`src/rtl/jk_excitation_driver.sv`:
```
// ---------------------------------------------------------------------------
// jk_excitation_driver
//
// Purpose:
//   Buffers a stream of desired Q values for an external JK flip-flop,
//   turns each one into a one-cycle J/K excitation, then checks the
//   flip-flop's fed-back Q against the desired value. Mismatches raise a
//   one-cycle err_pulse and bump a saturating error counter; every checked
//   bit bumps a wrapping done counter. One bit is serviced every 2 cycles
//   when the buffer is kept fed.
//
// Configuration macro:
//   JK_TOGGLE_OPT_EN  defined   -> toggle/hold excitation
//                                  (J=K=1 when target != q_exp, else J=K=0)
//                     undefined -> set/reset excitation
//                                  (target=1 -> J=1,K=0; target=0 -> J=0,K=1)
//
// Parameters:
//   FIFO_DEPTH  target-bit buffer entries (power of two, 2..16)
//   CNT_W       width of done_cnt
//
// Ports:
//   clk        in   single clock, rising edge
//   clear_n    in   asynchronous active-low reset (shared with external FF)
//   in_valid   in   in_bit carries a desired next Q value
//   in_bit     in   desired Q value
//   in_ready   out  buffer can accept a bit (= not full)
//   J, K       out  registered excitation to the external JK flip-flop
//   q_fb       in   Q fed back from the external flip-flop
//   busy       out  FSM not idle or buffer non-empty
//   err_pulse  out  registered one-cycle pulse per feedback mismatch
//   err_cnt    out  mismatch count, saturates at 255
//   done_cnt   out  checked-bit count, wraps to 0
// ---------------------------------------------------------------------------
module jk_excitation_driver #(
    parameter int FIFO_DEPTH = 4,
    parameter int CNT_W      = 16
) (
    input  logic             clk,
    input  logic             clear_n,
    input  logic             in_valid,
    input  logic             in_bit,
    output logic             in_ready,
    output logic             J,
    output logic             K,
    input  logic             q_fb,
    output logic             busy,
    output logic             err_pulse,
    output logic [7:0]       err_cnt,
    output logic [CNT_W-1:0] done_cnt
);

    localparam int          AW      = $clog2(FIFO_DEPTH);
    localparam logic [AW:0] DEPTH_C = (AW+1)'(FIFO_DEPTH);

    typedef enum logic [1:0] {
        ST_IDLE  = 2'b00,
        ST_DRIVE = 2'b01,
        ST_CHECK = 2'b10
    } state_t;

    state_t                state_r;
    state_t                state_nx_s;

    logic [FIFO_DEPTH-1:0] mem_r;
    logic [AW-1:0]         wr_ptr_r;
    logic [AW-1:0]         rd_ptr_r;
    logic [AW:0]           count_r;

    logic                  full_s;
    logic                  empty_s;
    logic                  push_s;
    logic                  pop_s;
    logic                  head_s;

    logic                  target_r;
    logic                  q_exp_r;
    logic                  q_ref_s;
    logic [1:0]            exc_s;
    logic                  j_nx_s;
    logic                  k_nx_s;
    logic                  check_s;
    logic                  mismatch_s;

`ifdef JK_TOGGLE_OPT_EN
    // Toggle/hold: only excite when the flip-flop has to change state.
    function automatic logic [1:0] excite(input logic q_cur, input logic tgt);
        excite = (tgt != q_cur) ? 2'b11 : 2'b00;
    endfunction
`else
    // Set/reset: the excitation depends only on the target, never on Q.
    function automatic logic [1:0] excite(input logic unused_q, input logic tgt);
        excite = tgt ? 2'b10 : 2'b01;
    endfunction
`endif

    // Buffer status; full and empty are told apart by the occupancy count.
    assign full_s   = (count_r == DEPTH_C);
    assign empty_s  = (count_r == {(AW+1){1'b0}});
    assign head_s   = mem_r[rd_ptr_r];
    assign push_s   = in_valid & ~full_s;
    assign in_ready = ~full_s;
    assign busy     = (state_r != ST_IDLE) | ~empty_s;

    assign mismatch_s = q_fb ^ target_r;

    // Excitation reference: leaving CHECK the flip-flop state is resynchronised
    // from q_fb in the same edge, so the freshly observed value is used there.
    always_comb begin
        q_ref_s = q_exp_r;
        if (state_r == ST_CHECK) begin
            q_ref_s = q_fb;
        end else begin
            q_ref_s = q_exp_r;
        end
        exc_s = excite(q_ref_s, head_s);
    end

    // Next-state and per-edge actions of the IDLE/DRIVE/CHECK sequencer.
    always_comb begin
        state_nx_s = state_r;
        pop_s      = 1'b0;
        check_s    = 1'b0;
        j_nx_s     = 1'b0;
        k_nx_s     = 1'b0;
        case (state_r)
            ST_IDLE: begin
                if (!empty_s) begin
                    pop_s      = 1'b1;
                    j_nx_s     = exc_s[1];
                    k_nx_s     = exc_s[0];
                    state_nx_s = ST_DRIVE;
                end else begin
                    state_nx_s = ST_IDLE;
                end
            end
            ST_DRIVE: begin
                state_nx_s = ST_CHECK;
            end
            ST_CHECK: begin
                check_s = 1'b1;
                if (!empty_s) begin
                    pop_s      = 1'b1;
                    j_nx_s     = exc_s[1];
                    k_nx_s     = exc_s[0];
                    state_nx_s = ST_DRIVE;
                end else begin
                    state_nx_s = ST_IDLE;
                end
            end
            default: begin
                state_nx_s = ST_IDLE;
            end
        endcase
    end

    // Sequencer state register.
    always_ff @(posedge clk or negedge clear_n) begin
        if (!clear_n) begin
            state_r <= ST_IDLE;
        end else begin
            state_r <= state_nx_s;
        end
    end

    // Circular target-bit buffer; pointers wrap naturally at the power-of-two depth.
    always_ff @(posedge clk or negedge clear_n) begin
        if (!clear_n) begin
            mem_r    <= {FIFO_DEPTH{1'b0}};
            wr_ptr_r <= {AW{1'b0}};
            rd_ptr_r <= {AW{1'b0}};
            count_r  <= {(AW+1){1'b0}};
        end else begin
            if (push_s) begin
                mem_r[wr_ptr_r] <= in_bit;
                wr_ptr_r        <= wr_ptr_r + AW'(1);
            end
            if (pop_s) begin
                rd_ptr_r <= rd_ptr_r + AW'(1);
            end
            case ({push_s, pop_s})
                2'b10:   count_r <= count_r + (AW+1)'(1);
                2'b01:   count_r <= count_r - (AW+1)'(1);
                default: count_r <= count_r;
            endcase
        end
    end

    // Excitation outputs, target capture, feedback check and counters.
    always_ff @(posedge clk or negedge clear_n) begin
        if (!clear_n) begin
            J         <= 1'b0;
            K         <= 1'b0;
            target_r  <= 1'b0;
            q_exp_r   <= 1'b0;
            err_pulse <= 1'b0;
            err_cnt   <= 8'd0;
            done_cnt  <= {CNT_W{1'b0}};
        end else begin
            J         <= j_nx_s;
            K         <= k_nx_s;
            err_pulse <= check_s & mismatch_s;
            if (pop_s) begin
                target_r <= head_s;
            end
            if (check_s) begin
                q_exp_r  <= q_fb;
                done_cnt <= done_cnt + CNT_W'(1);
                if (mismatch_s && (err_cnt != 8'hFF)) begin
                    err_cnt <= err_cnt + 8'd1;
                end
            end
        end
    end

endmodule

```
`config.mk`:
```
export PLATFORM = asap7
export DESIGN_NAME = jk_excitation_driver
export DESIGN_NICKNAME = d
export VERILOG_FILES = /design/src/rtl/jk_excitation_driver.sv
export SDC_FILE = /design/constraint.sdc
export NUM_CORES = 1
export LEC_CHECK = 0
export ABC_AREA = 1
export BUFFER_PORTS_ARGS = -buffer_cell BUFx2_ASAP7_75t_R
export CORE_ASPECT_RATIO = 1.4
export CORE_MARGIN = 1
export CORE_UTILIZATION = 55
export CORNER = TC
export DETAILED_ROUTE_END_ITERATION = 10
export PLACE_DENSITY = 0.81
export SYNTH_ARGS = -nofsm -noshare
export SYNTH_HDL_FRONTEND = slang
export SYNTH_SLANG_ARGS = --single-unit
```
`constraint.sdc`:
```
# times in ps, capacitances in fF
create_clock -name clk -period 280 [get_ports clk]
set_clock_uncertainty 15 [all_clocks]
set_input_delay 56 -clock clk [delete_from_list [all_inputs] [get_ports clk]]
set_output_delay 56 -clock clk [all_outputs]
set_load 2 [all_outputs]
```
Word level (Yosys, flattened, before mapping):

Index checks and enable logic that the tools add are counted.

* register bits: 41
* input port bits: 5
* output and inout port bits: 29
* logic and storage cells: 56

* add/subtract/negate cells: 6
* $lt $le $gt $ge: 3
* eq/ne operators: 6
* multiplexer cells: 16
* bitwise logic cells: 6
* reduce and logical (&&, ||, !) cells: 8

Operators by type and width (count)
* 16-bit by 1-bit adder with 16-bit output, second input constant: 1
* 1-bit 2-to-1 mux: 10
* 8-bit by 1-bit adder with 8-bit output, second input constant: 1
* 8-bit != test, second input constant: 1
* 2-bit by 3-bit < comparator with 1-bit output, second input constant: 2
* 3-bit case mux with 2 select lines: 1
* 2-bit by 1-bit adder with 2-bit output, second input constant: 2
* 4-bit bitwise mux: 1
* 2-bit by 1-bit == test with 1-bit output, second input constant: 2
* 2-bit == test, second input constant: 2
* 2-bit case mux with 2 select lines: 1
* 2-bit nonzero test: 2
* 3-bit by 1-bit adder with 3-bit output, second input constant: 1
* 3-bit == test, second input constant: 1
* 3-bit zero test: 1
* 3-bit by 1-bit subtractor with 3-bit output, second input constant: 1
* 1-bit bitwise AND: 2
* 1-bit binary-select mux with 2-bit select: 1
* 1-bit demux with 2-bit select: 1
* 2-bit by 1-bit >= comparator with 1-bit output, second input constant: 1
* 1-bit logical AND: 2
* 2-bit zero test: 1
* 2-bit 2-to-1 mux: 1
* 1-bit inverter: 2
* other kinds (4): 4

Depth between registers and ports, before layout:

Gate-level depths: netlist of the first run.

* word-level depth: 5
* gate-level depth with buffers: 8
* depth with buffers taken out: 7

Least setup slack after synthesis of the first run:

No wires, ideal clock.

* path type: reg2reg
* from: reg state_r[0]
* to: reg done_cnt[7]
* setup time: 18.9 ps
* arrival: 222.9 ps
* required time: 246.1 ps
* path slack: 23.2 ps
* stages on the path, launching flop included: 8
* path buffers: 1
* clock period less this slack: 256.8 ps
* cell sequence: DFFASRHQNx1 > BUFx6f > INVx5 > NOR2x2 > NAND3x2 > NOR2x2 > AND2x2 > XOR2x2

* word-level cells in the longest chain between the ends: 2

Ends and longest elaborated chain
* start: declaration: line 62 `state_t state_r;`
* start signal: assignment: line 162 `state_r <= state_nx_s;`
* 2-bit == test: line 126 `case (state_r)`
* 1-bit 2-to-1 mux: line 126
* end signal: assignment: line 198 `done_cnt <= {CNT_W{1'b0}};`
* end signal: assignment: line 208 `done_cnt <= done_cnt + CNT_W'(1);`
* end: declaration: line 50 `output logic [CNT_W-1:0] done_cnt`

No other way between the ends.
A chain may end at the register's enable or synchronous reset.

Worst setup path in the final report of the first run:

* from: reg count_r[0]
* to: out busy

* word-level cells in the longest chain between the ends: 3

Ends and longest elaborated chain
* start: declaration: line 68 `logic [AW:0] count_r;`
* start signal: assignment: line 172 `count_r <= {(AW+1){1'b0}};`
* start signal: assignment: line 182 `2'b10: count_r <= count_r + (AW+1)'(1);`
* start signal: assignment: line 183 `2'b01: count_r <= count_r - (AW+1)'(1);`
* 3-bit zero test: line 99 `assign empty_s = (count_r == {(AW+1){1'b0}});`
* 1-bit inverter: line 103 `assign busy = (state_r != ST_IDLE) | ~empty_s;`
* 1-bit bitwise OR: line 103
* end: declaration: line 47 `output logic busy,`

No other way between the ends.

==> results of run 1 <==
## power groups by stage
stage | Clock [W] | Sequential, W | Combinational, W
detailed placement | 0 | 0.000296 | 0.000382
floorplan | 0 | 0.000291 | 0.000320
global placement | 0 | 0.000295 | 0.000379
global route | 0.0000869 | 0.000292 | 0.000419
finish | 0.0000807 | 0.000288 | 0.000400
CTS | 0.0000825 | 0.000288 | 0.000398
## how the worst max path moves through the flow
stage,start,end,slack [ps]
after global routing,count_r[0]$_DFFE_PN0P_,busy,-11
after detailed placement,err_cnt[1]$_DFFE_PN0P_,err_cnt[3]$_DFFE_PN0P_,19
after floorplan,state_r[0]$_DFF_PN0_,done_cnt[7]$_DFFE_PN0P_,23
final,count_r[0]$_DFFE_PN0P_,busy,-1
after CTS,count_r[0]$_DFFE_PN0P_,busy,-4
after global placement,done_cnt[1]$_DFFE_PN0P_,done_cnt[14]$_DFFE_PN0P_,26
## metal layers
layer,global-route usage,vias up,wire length [µm]
M7,0,-,0
M2,0.142,1117,182
M4,0.0183,22,35
M3,0.149,93,260
M5,0.0251,0,18
M6,0,0,0
M1,-,809,-
## cell type report
class,instances,area [µm²]
clock buffer,8,0.583
fill,305,17.5
inverter,40,1.91
multi-input combinational,140,15.8
sequential,41,15.5
tap,66,1.92
tie,41,1.79
timing repair buffer,42,3.22
## repair_timing
action                                  4_1_cts  5_1_grt
gates cloned                                  0        0
hold endpoints to repair                      0        0
pin swaps                                     1        1
endpoints found under the setup margin        2        2
gates resized for setup                       2        2
hold buffers                                  0        0
setup buffers                                 4        1
## metrics by stage
step	total power, W	utilization	hold WS (ps)
after floorplan	0.000611	-	19.8
after global placement	0.000674	0.681	43.2
after detailed placement	0.000678	0.681	44.2
after CTS	0.000769	0.698	5.26
after global routing	0.000799	0.700	2.70
final	0.000769	0.700	7.18
## registers in the layout, indices dropped and copies added, names as in the netlist
name and count:
done_cnt 16, err_cnt 8, mem_r 4, count_r 3, rd_ptr_r 2, state_r 2, wr_ptr_r 2, J 1
K 1, err_pulse 1, target_r 1
## cell families (layout without fill, tap and decap cells)
family / after synthesis / count (layout) / synth area share
other: 1 / 41 / 0.00131
and+or+nand+nor: 78 / 78 / 0.233
xor gates and xnor gates: 26 / 26 / 0.126
DFF: 41 / 41 / 0.464
buffers and inverters: 42 / 90 / 0.0632
AOI/OAI and AO/OA: 36 / 36 / 0.112
## critical path, delay by kind of cell, from the launching register on
kind / cells / cell delay, ps
buffers and inverters: 1 / 21
AND/OR/NAND/NOR: 2 / 61
flip-flops: 1 / 76
## cell usage in the layout (no fill, tap or decap), types with 7 or more instances in the layout
| master | instances |
|---|---|
| INVx1 | 34 |
| AO21x1 | 14 |
| OAI21x1 | 8 |
| NAND2x1 | 25 |
| DFFASRHQNx1 | 41 |
| NOR2x1 | 25 |
| XOR2x2 | 20 |
| BUFx2 | 39 |
| BUFx3 | 11 |
| TIEHIx1 | 41 |
| AND3x1 | 7 |
==> qor.csv, run 1 <==
metric,value,unit
Tmin final,281,ps
WP data arrival,210,ps
area share of the largest cell type after synthesis,0.464,
dominant cells by area after synthesis,"DFFASRHQNx1 (46%), XOR2x2 (9.6%), NAND2x1 (6.5%)",
CP Max Fanout,4,
Wirelength per Cell,1.31,µm
hold-critical path depth,3,
Peak VDD IR,4060,µV
antenna cells,0,
critical path's slowest cell,DFFASRHQNx1,
CP required,209,ps
vias in the first global route,1984,
max-slew violations,0,
Sw Ratio,0.408,
Pre-antenna DRT Iters,2,
starting DRC count in detailed routing,34,
vias per cell,5.40,
Overflow after GRT,0,
num rows,33,
synthesized area,33.5,µm²
Min-Delay Endpoint,mem_r[0]$_DFFE_PN0P_,
Final ANT Viol Nets,0,
sequential share of power,0.375,
dpl cell area,39.7,µm²
reg2reg path depth,5,
r2r startpoint,done_cnt[1]$_DFFE_PN0P_,
fraction of layout cells with a size suffix above 1,0.324,
Clock transition at path regs,34,ps
Via Count,2041,
Bufs on Longest Clock Path,2,
WL final,496,µm
Die Wd,8.59,µm
Core Region,58.2,µm²
R2R setup slack,14,ps
worst stage delay on the critical path,76,ps
Final Cell Area,40.7,µm²
first-pass GRT wire length,857,µm
Post-DP HPWL,387,µm
DRC viols,0,
synthesized area per cell,0.149,µm²
slack of the critical path,-1.21,ps
Yosys top cell by area,DFFASRHQNx1,
GRT Overall Usage,0.0687,
Slew Limit Headroom,0.457,
cells after synthesis,224,
crit start category,flip-flop,
critical setup path kind,flip-flop to output port,
Place WS,19.2,ps
CTS Sinks,41,
post-synthesis sequential area ratio,0.464,
Least-Margin Pin Slew,174,ps
final setup fails,1,
TritonCTS Buffers,5,
Comb pwr share,0.520,
failing checks,negative setup slack,
share of async-settable or async-resettable flops after synthesis,1.00,
unrepaired setup endpoints after global routing,true,
CP Capture Type,output port,
internal power,0.000455,W
initial core utilization,0.575,
leak pwr,27.3,nW
ys flop type,DFFASRHQNx1,
Hold Path Class,input port to flip-flop,
Final nets,316,
Pwr Density,18900,nW/µm²
Syn. warnings,1,
status,"finished, violations left",
"top cells by count, synth","DFFASRHQNx1 (41), INVx1 (36), NAND2x1 (25), NOR2x1 (25), XOR2x2 (20)",
Synth-to-Final Area Change,21.7,%
die area,96.5,µm²
# IOs,34,
Setup Total Neg Slack,-1.21,ps
final std cells w/o fill,378,
Worst-Skew Late Latency,53,ps
Net Sw Power,0.000314,W
max cap viols,0,
root buffer cell,BUFx2,
GP Congestion,0.523,
Hold Fails Final Rpt,0,
largest net degree at the start of global routing,42,
post-placement cell count,365,
worst r2r dst,done_cnt[7]$_DFFE_PN0P_,
H-tree depth,2,
fmax,3.56,GHz
worst path cell trace,"NAND2x1, OR4x2, BUFx3",
startpoint of the worst hold path,in_bit,
"FF+latch count, synth",41,
Clock Power Share,0.105,
cell with the most instances after synthesis,DFFASRHQNx1,
CTS tree,built,
period utilisation layout,1.00,
Die Ht,11.2,µm
Port-buffer cells,33,
Unique masters post-synth,29,
Note: power is estimated with default switching activity, not from simulation.
==> run 2, diff against run 1 <==
--- a/config.mk
+++ b/config.mk
@@ -13,6 +13,7 @@
 export CORNER = TC
 export DETAILED_ROUTE_END_ITERATION = 10
 export PLACE_DENSITY = 0.81
+export SKIP_LAST_GASP = 1
 export SYNTH_ARGS = -nofsm -noshare
 export SYNTH_HDL_FRONTEND = slang
 export SYNTH_SLANG_ARGS = --single-unit
==> run 2 against run 1 <==
Net effect:
- the flow still finishes with violations (negative setup slack)
- design area hardly changed
- final cell count stayed put
- sequential power hardly changed
- largest cell class unchanged
==> qor.csv, run 2 (synthesized netlist as in run 1, its figures left out) <==
metric,value,unit
num rows,33,
leak pwr,27.3,nW
fraction of layout cells with a size suffix above 1,0.324,
worst stage delay on the critical path,76,ps
critical setup path kind,flip-flop to output port,
Via Count,2045,
fmax,3.56,GHz
initial core utilization,0.575,
largest net degree at the start of global routing,42,
Post-DP HPWL,387,µm
Peak VDD IR,4060,µV
final setup fails,1,
vias in the first global route,1984,
critical path's slowest cell,DFFASRHQNx1,
status,"finished, violations left",
Synth-to-Final Area Change,21.7,%
crit start category,flip-flop,
die area,96.5,µm²
first-pass GRT wire length,857,µm
unrepaired setup endpoints after global routing,true,
Wirelength per Cell,1.31,µm
CTS Hold Bufs,0,
"Most flops, register",done_cnt,
register area,15.5,µm²
Hold Path Class,input port to flip-flop,
# IOs,34,
Tmin final,281,ps
final core occ,0.699,
CTS Sinks,41,
Overflow after GRT,0,
root buffer cell,BUFx2,
R2R setup slack,14,ps
Port-buffer cells,33,
fill count,305,
Regs by FF count,"done_cnt (16), err_cnt (8), mem_r (4)",
post-placement cell count,365,
antenna cells,0,
multi-input logic area,15.8,µm²
Least-Margin Pin Slew,174,ps
Die Wd,8.59,µm
Hold Fails Final Rpt,0,
Die Ht,11.2,µm
period utilisation layout,1.00,
WP data arrival,210,ps
Clock transition at path regs,34,ps
hold slack,7.14,ps
max reg flops,16,
GRT Overall Usage,0.0687,
CP Capture Type,output port,
worst path cell trace,"NAND2x1, OR4x2, BUFx3",
most frequent cells in the layout,"DFFASRHQNx1 (41), TIEHIx1 (41), BUFx2 (40)",
Slew Limit Headroom,0.457,
Bufs on Longest Clock Path,2,
CTS tree,built,
starting DRC count in detailed routing,35,
max cap viols,0,
Pre-antenna DRT Iters,2,
DRC viols,0,
Final ANT Viol Nets,0,
GP Congestion,0.523,
Worst-Skew Late Latency,53,ps
vias per cell,5.41,
Final nets,316,
CP required,209,ps
max-slew violations,0,
Pwr Density,18900,nW/µm²
H-tree depth,2,
WL final,495,µm
TritonCTS Buffers,5,
failing checks,negative setup slack,
CP Max Fanout,4,
Core Region,58.2,µm²
slack of the critical path,-1.25,ps
final std cells w/o fill,378,
## run 2: cell types whose count changed in the layout (fill, tap and decap cells not counted)
cell / before / now
BUFx2: 39 / 40
BUFx3: 11 / 10
## run 2: cell type report
type,instances,share of cell area
sequential,41,0.382
inverter,40,0.0469
tap,66,0.0473
clock buffer,8,0.0143
timing repair buffer,42,0.0788
tie,41,0.0440
multi-input combinational,140,0.387
## run 2: critical path: cells and delay by family (launching register included)
kind | cells | cell delay [ps]
buf+inv | 1 | 21
flops | 1 | 76
simple gates | 2 | 61
## run 2: worst paths after layout
check,end,startpoint,cells past startpoint
min in group asynchronous,err_cnt[5]$_DFFE_PN0P_,clear_n,1
hold reg to reg,mem_r[0]$_DFFE_PN0P_,mem_r[0]$_DFFE_PN0P_,1
setup / recovery,busy,count_r[0]$_DFFE_PN0P_,3
hold / removal,mem_r[0]$_DFFE_PN0P_,in_bit,3
max in group asynchronous,done_cnt[7]$_DFFE_PN0P_,clear_n,1
setup reg to reg,done_cnt[7]$_DFFE_PN0P_,done_cnt[1]$_DFFE_PN0P_,5
## run 2: timing repair
item                                    in CTS  in global routing
resized for setup                            2                  1
endpoints found under the setup margin       2                  2
setup buffers                                4                  1
pin swaps                                    1                  1
hold endpoints to repair                     0                  0
## run 2: metal layers
metal / track usage / vias up / wire (µm)
M2: 0.142 / 1121 / 181
M7: 0 / - / 0
M3: 0.149 / 93 / 260
M5: 0.0251 / 0 / 18
M4: 0.0183 / 22 / 36
M6: 0 / 0 / 0
M1: - / 809 / -
## run 2: where the power goes
group	switching, W	internal, W	total, W
Sequential	0.0000561	0.000232	0.000288
Clock	0.0000521	0.0000287	0.0000807
Combinational	0.000206	0.000194	0.000400
Total	0.000314	0.000455	0.000769
## run 2: metrics by stage
step / setup slack (ps) / total power, W / area [µm²] / setup TNS [ps]
finish: -1.25 / 0.000769 / 40.7 / -1.25
global route: -10.9 / 0.000798 / 40.7 / -16.7
CTS: -4.06 / 0.000769 / 40.6 / -4.06
detailed placement: 19.2 / 0.000678 / 39.7 / 0
global placement: 26.3 / 0.000674 / 39.7 / 0
floorplan: 23.2 / 0.000611 / 35.2 / 0
==> run 3, diff against run 2 <==
--- a/config.mk
+++ b/config.mk
@@ -5,14 +5,13 @@
 export SDC_FILE = /design/constraint.sdc
 export NUM_CORES = 1
 export LEC_CHECK = 0
-export ABC_AREA = 1
 export BUFFER_PORTS_ARGS = -buffer_cell BUFx2_ASAP7_75t_R
 export CORE_ASPECT_RATIO = 1.4
 export CORE_MARGIN = 1
 export CORE_UTILIZATION = 55
 export CORNER = TC
 export DETAILED_ROUTE_END_ITERATION = 10
-export PLACE_DENSITY = 0.81
+export PLACE_DENSITY = 0.82
 export SKIP_LAST_GASP = 1
 export SYNTH_ARGS = -nofsm -noshare
 export SYNTH_HDL_FRONTEND = slang
==> run 3 against run 2 <==
Net effect:
- the flow still finishes with violations (negative setup slack)
- sequential power shrank 2%
- final cell count is 6.6% lower
- global-route usage up 0.43 points
- critical path type unchanged
- flip-flop and latch count is the same
- register-to-register slack got worse by 14 ps
- combinational power decreased by 7.0%
- first-iteration DRC count is 80% higher
- via count is 3.5% lower
==> qor.csv, run 3 <==
metric,value,unit
Peak VDD IR,3630,µV
dpl cell area,36.5,µm²
Port-buffer cells,33,
Wirelength per Cell,1.37,µm
fraction of layout cells with a size suffix above 1,0.375,
GRT M3 Usage,0.164,
Place WS,9.86,ps
CP required,209,ps
"FF+latch count, synth",41,
cells after synthesis,196,
Tmin final,283,ps
Bufs on Longest Clock Path,2,
CTS Hold Bufs,0,
Worst-Skew Late Latency,54,ps
Die Wd,8.22,µm
WP data arrival,212,ps
unrepaired setup endpoints after global routing,true,
GR Layer Usage M2,0.139,
final core occ,0.741,
Pwr Density,19900,nW/µm²
num rows,31,
R2R setup slack,-0.4,ps
Die Ht,10.7,µm
Hold Path Class,input port to asynchronous set/reset pin,
period utilisation layout,1.01,
crit start category,flip-flop,
GRT Overall Usage,0.0730,
ys flop type,DFFASRHQNx1,
area share of the largest cell type after synthesis,0.521,
Least-Margin Pin Slew,180,ps
DRC viols,0,
dominant cells by area after synthesis,"DFFASRHQNx1 (52%), XNOR2x2 (12%), INVx1 (6.2%)",
Post-DP HPWL,369,µm
antenna cells,0,
synthesized area per cell,0.152,µm²
Overflow after GRT,0,
max cap viols,0,
CTS tree,built,
most frequent cells in the layout,"DFFASRHQNx1 (41), TIEHIx1 (41), INVx1 (40)",
r2r startpoint,done_cnt[1]$_DFFE_PN0P_,
starting DRC count in detailed routing,63,
critical setup path kind,flip-flop to output port,
CTS Sinks,41,
die area,88.1,µm²
max reg flops,16,
largest net degree at the start of global routing,42,
Yosys top cell by area,DFFASRHQNx1,
crit path launch,state_r[0]$_DFF_PN0_,
max-slew violations,0,
Unique masters post-synth,23,
H-tree depth,2,
Hold Fails Final Rpt,0,
Final nets,295,
vias in the first global route,1978,
CP Capture Type,output port,
grt M4 use,0.0228,
share of async-settable or async-resettable flops after synthesis,1.00,
CP Max Fanout,5,
Syn. warnings,1,
"top cells by count, synth","INVx1 (42), DFFASRHQNx1 (41), XNOR2x2 (23)",
Core Region,51.5,µm²
# IOs,34,
GP Congestion,0.516,
Setup Total Neg Slack,-3.64,ps
worst r2r dst,done_cnt[6]$_DFFE_PN0P_,
root buffer cell,BUFx2,
crit path capture,busy,
WL final,485,µm
cell with the most instances after synthesis,INVx1,
Pre-antenna DRT Iters,3,
Synth-to-Final Area Change,28.0,%
TritonCTS Buffers,5,
initial core utilization,0.579,
final setup fails,3,
synthesized area,29.8,µm²
reg2reg path depth,5,
Clock transition at path regs,35,ps
first-pass GRT wire length,820,µm
slack of the critical path,-3.01,ps
Via Count,1973,
failing checks,negative setup slack,
Slew Limit Headroom,0.438,
Regs by FF count,"done_cnt (16), err_cnt (8), mem_r (4)",
vias per cell,5.59,
busiest grt layer,M3,
status,"finished, violations left",
Final Cell Area,38.2,µm²
"Most flops, register",done_cnt,
Final ANT Viol Nets,0,
leak pwr,26.5,nW
post-synthesis sequential area ratio,0.521,
fmax,3.53,GHz
run 3: cell types whose count changed after synthesis, sizes merged, moves of 5 or more:
| cell | change |
|---|---|
| AO21 | -8 |
| NAND3 | -5 |
| XOR2 | -22 |
| OR2 | +6 |
| NAND2 | -22 |
| NOR2 | -23 |
| OR3 | +14 |
| OR4 | +7 |
| OR5 | +7 |
| XNOR2 | +21 |
run 3: critical path, stage by stage (launching register included):
cell and delay (ps):
DFFASRHQNx1 66, BUFx3 26, AND5x2 41, INVx2 7, BUFx3 18
run 3: report_power, final:
| group | internal [W] | leakage [nW] | total, W | switching, W |
|---|---|---|---|---|
| Clock | 0.0000515 | 1.02 | 0.000106 | 0.0000544 |
| Combinational | 0.000201 | 18.8 | 0.000372 | 0.000170 |
| Sequential | 0.000235 | 6.70 | 0.000282 | 0.0000472 |
| Total | 0.000488 | 26.5 | 0.000760 | 0.000272 |
run 3: layer usage:
| layer | up-vias | routed length [µm] |
|---|---|---|
| M7 | - | 0 |
| M2 | 1079 | 163 |
| M4 | 24 | 31 |
| M3 | 96 | 271 |
| M5 | 0 | 18 |
| M6 | 0 | 0 |
| M1 | 774 | - |
run 3: repair_timing:
item	4_1_cts	5_1_grt
resized for setup	1	5
pin swaps	1	1
endpoints found under the setup margin	2	9
setup buffers	5	1
run 3: logic make-up after synthesis:
kind of cell	Yosys count	synth area share
AO/OA/AOI/OAI	22	0.0777
other	1	0.00147
buffers and inverters	47	0.0762
AND/OR/NAND/NOR	60	0.189
flip-flops	41	0.521
XOR/XNOR	25	0.135
run 3: cell type report:
type,count,area [µm²]
Clock buffer,8,0.846
Inverter,42,1.87
Sequential cell,41,15.5
Tie cell,41,1.79
Tap cell,62,1.81
Fill cell,270,13.4
Multi-Input combinational cell,107,12.2
Timing Repair Buffer,52,4.16
run 3: worst min path at each step:
stage	startpoint	slack [ps]	endpoint	cells past startpoint
after floorplan	clear_n	20	J$_DFF_PN0_	0
after global placement	mem_r[2]$_DFFE_PN0P_	55	mem_r[2]$_DFFE_PN0P_	2
after detailed placement	mem_r[2]$_DFFE_PN0P_	57	mem_r[2]$_DFFE_PN0P_	2
after CTS	clear_n	18	done_cnt[11]$_DFFE_PN0P_	1
after global routing	in_bit	17	mem_r[2]$_DFFE_PN0P_	3
final	clear_n	14	done_cnt[1]$_DFFE_PN0P_	1
run 3: metrics by stage:
stage,power (W),instances,hold WS (ps)
2_1_floorplan,0.000546,236,19.8
3_3_place_gp,0.000632,339,55.1
3_5_place_dp,0.000638,339,56.6
4_1_cts,0.000754,352,18.5
5_1_grt,0.000789,353,17.1
6_report,0.000760,353,14.0
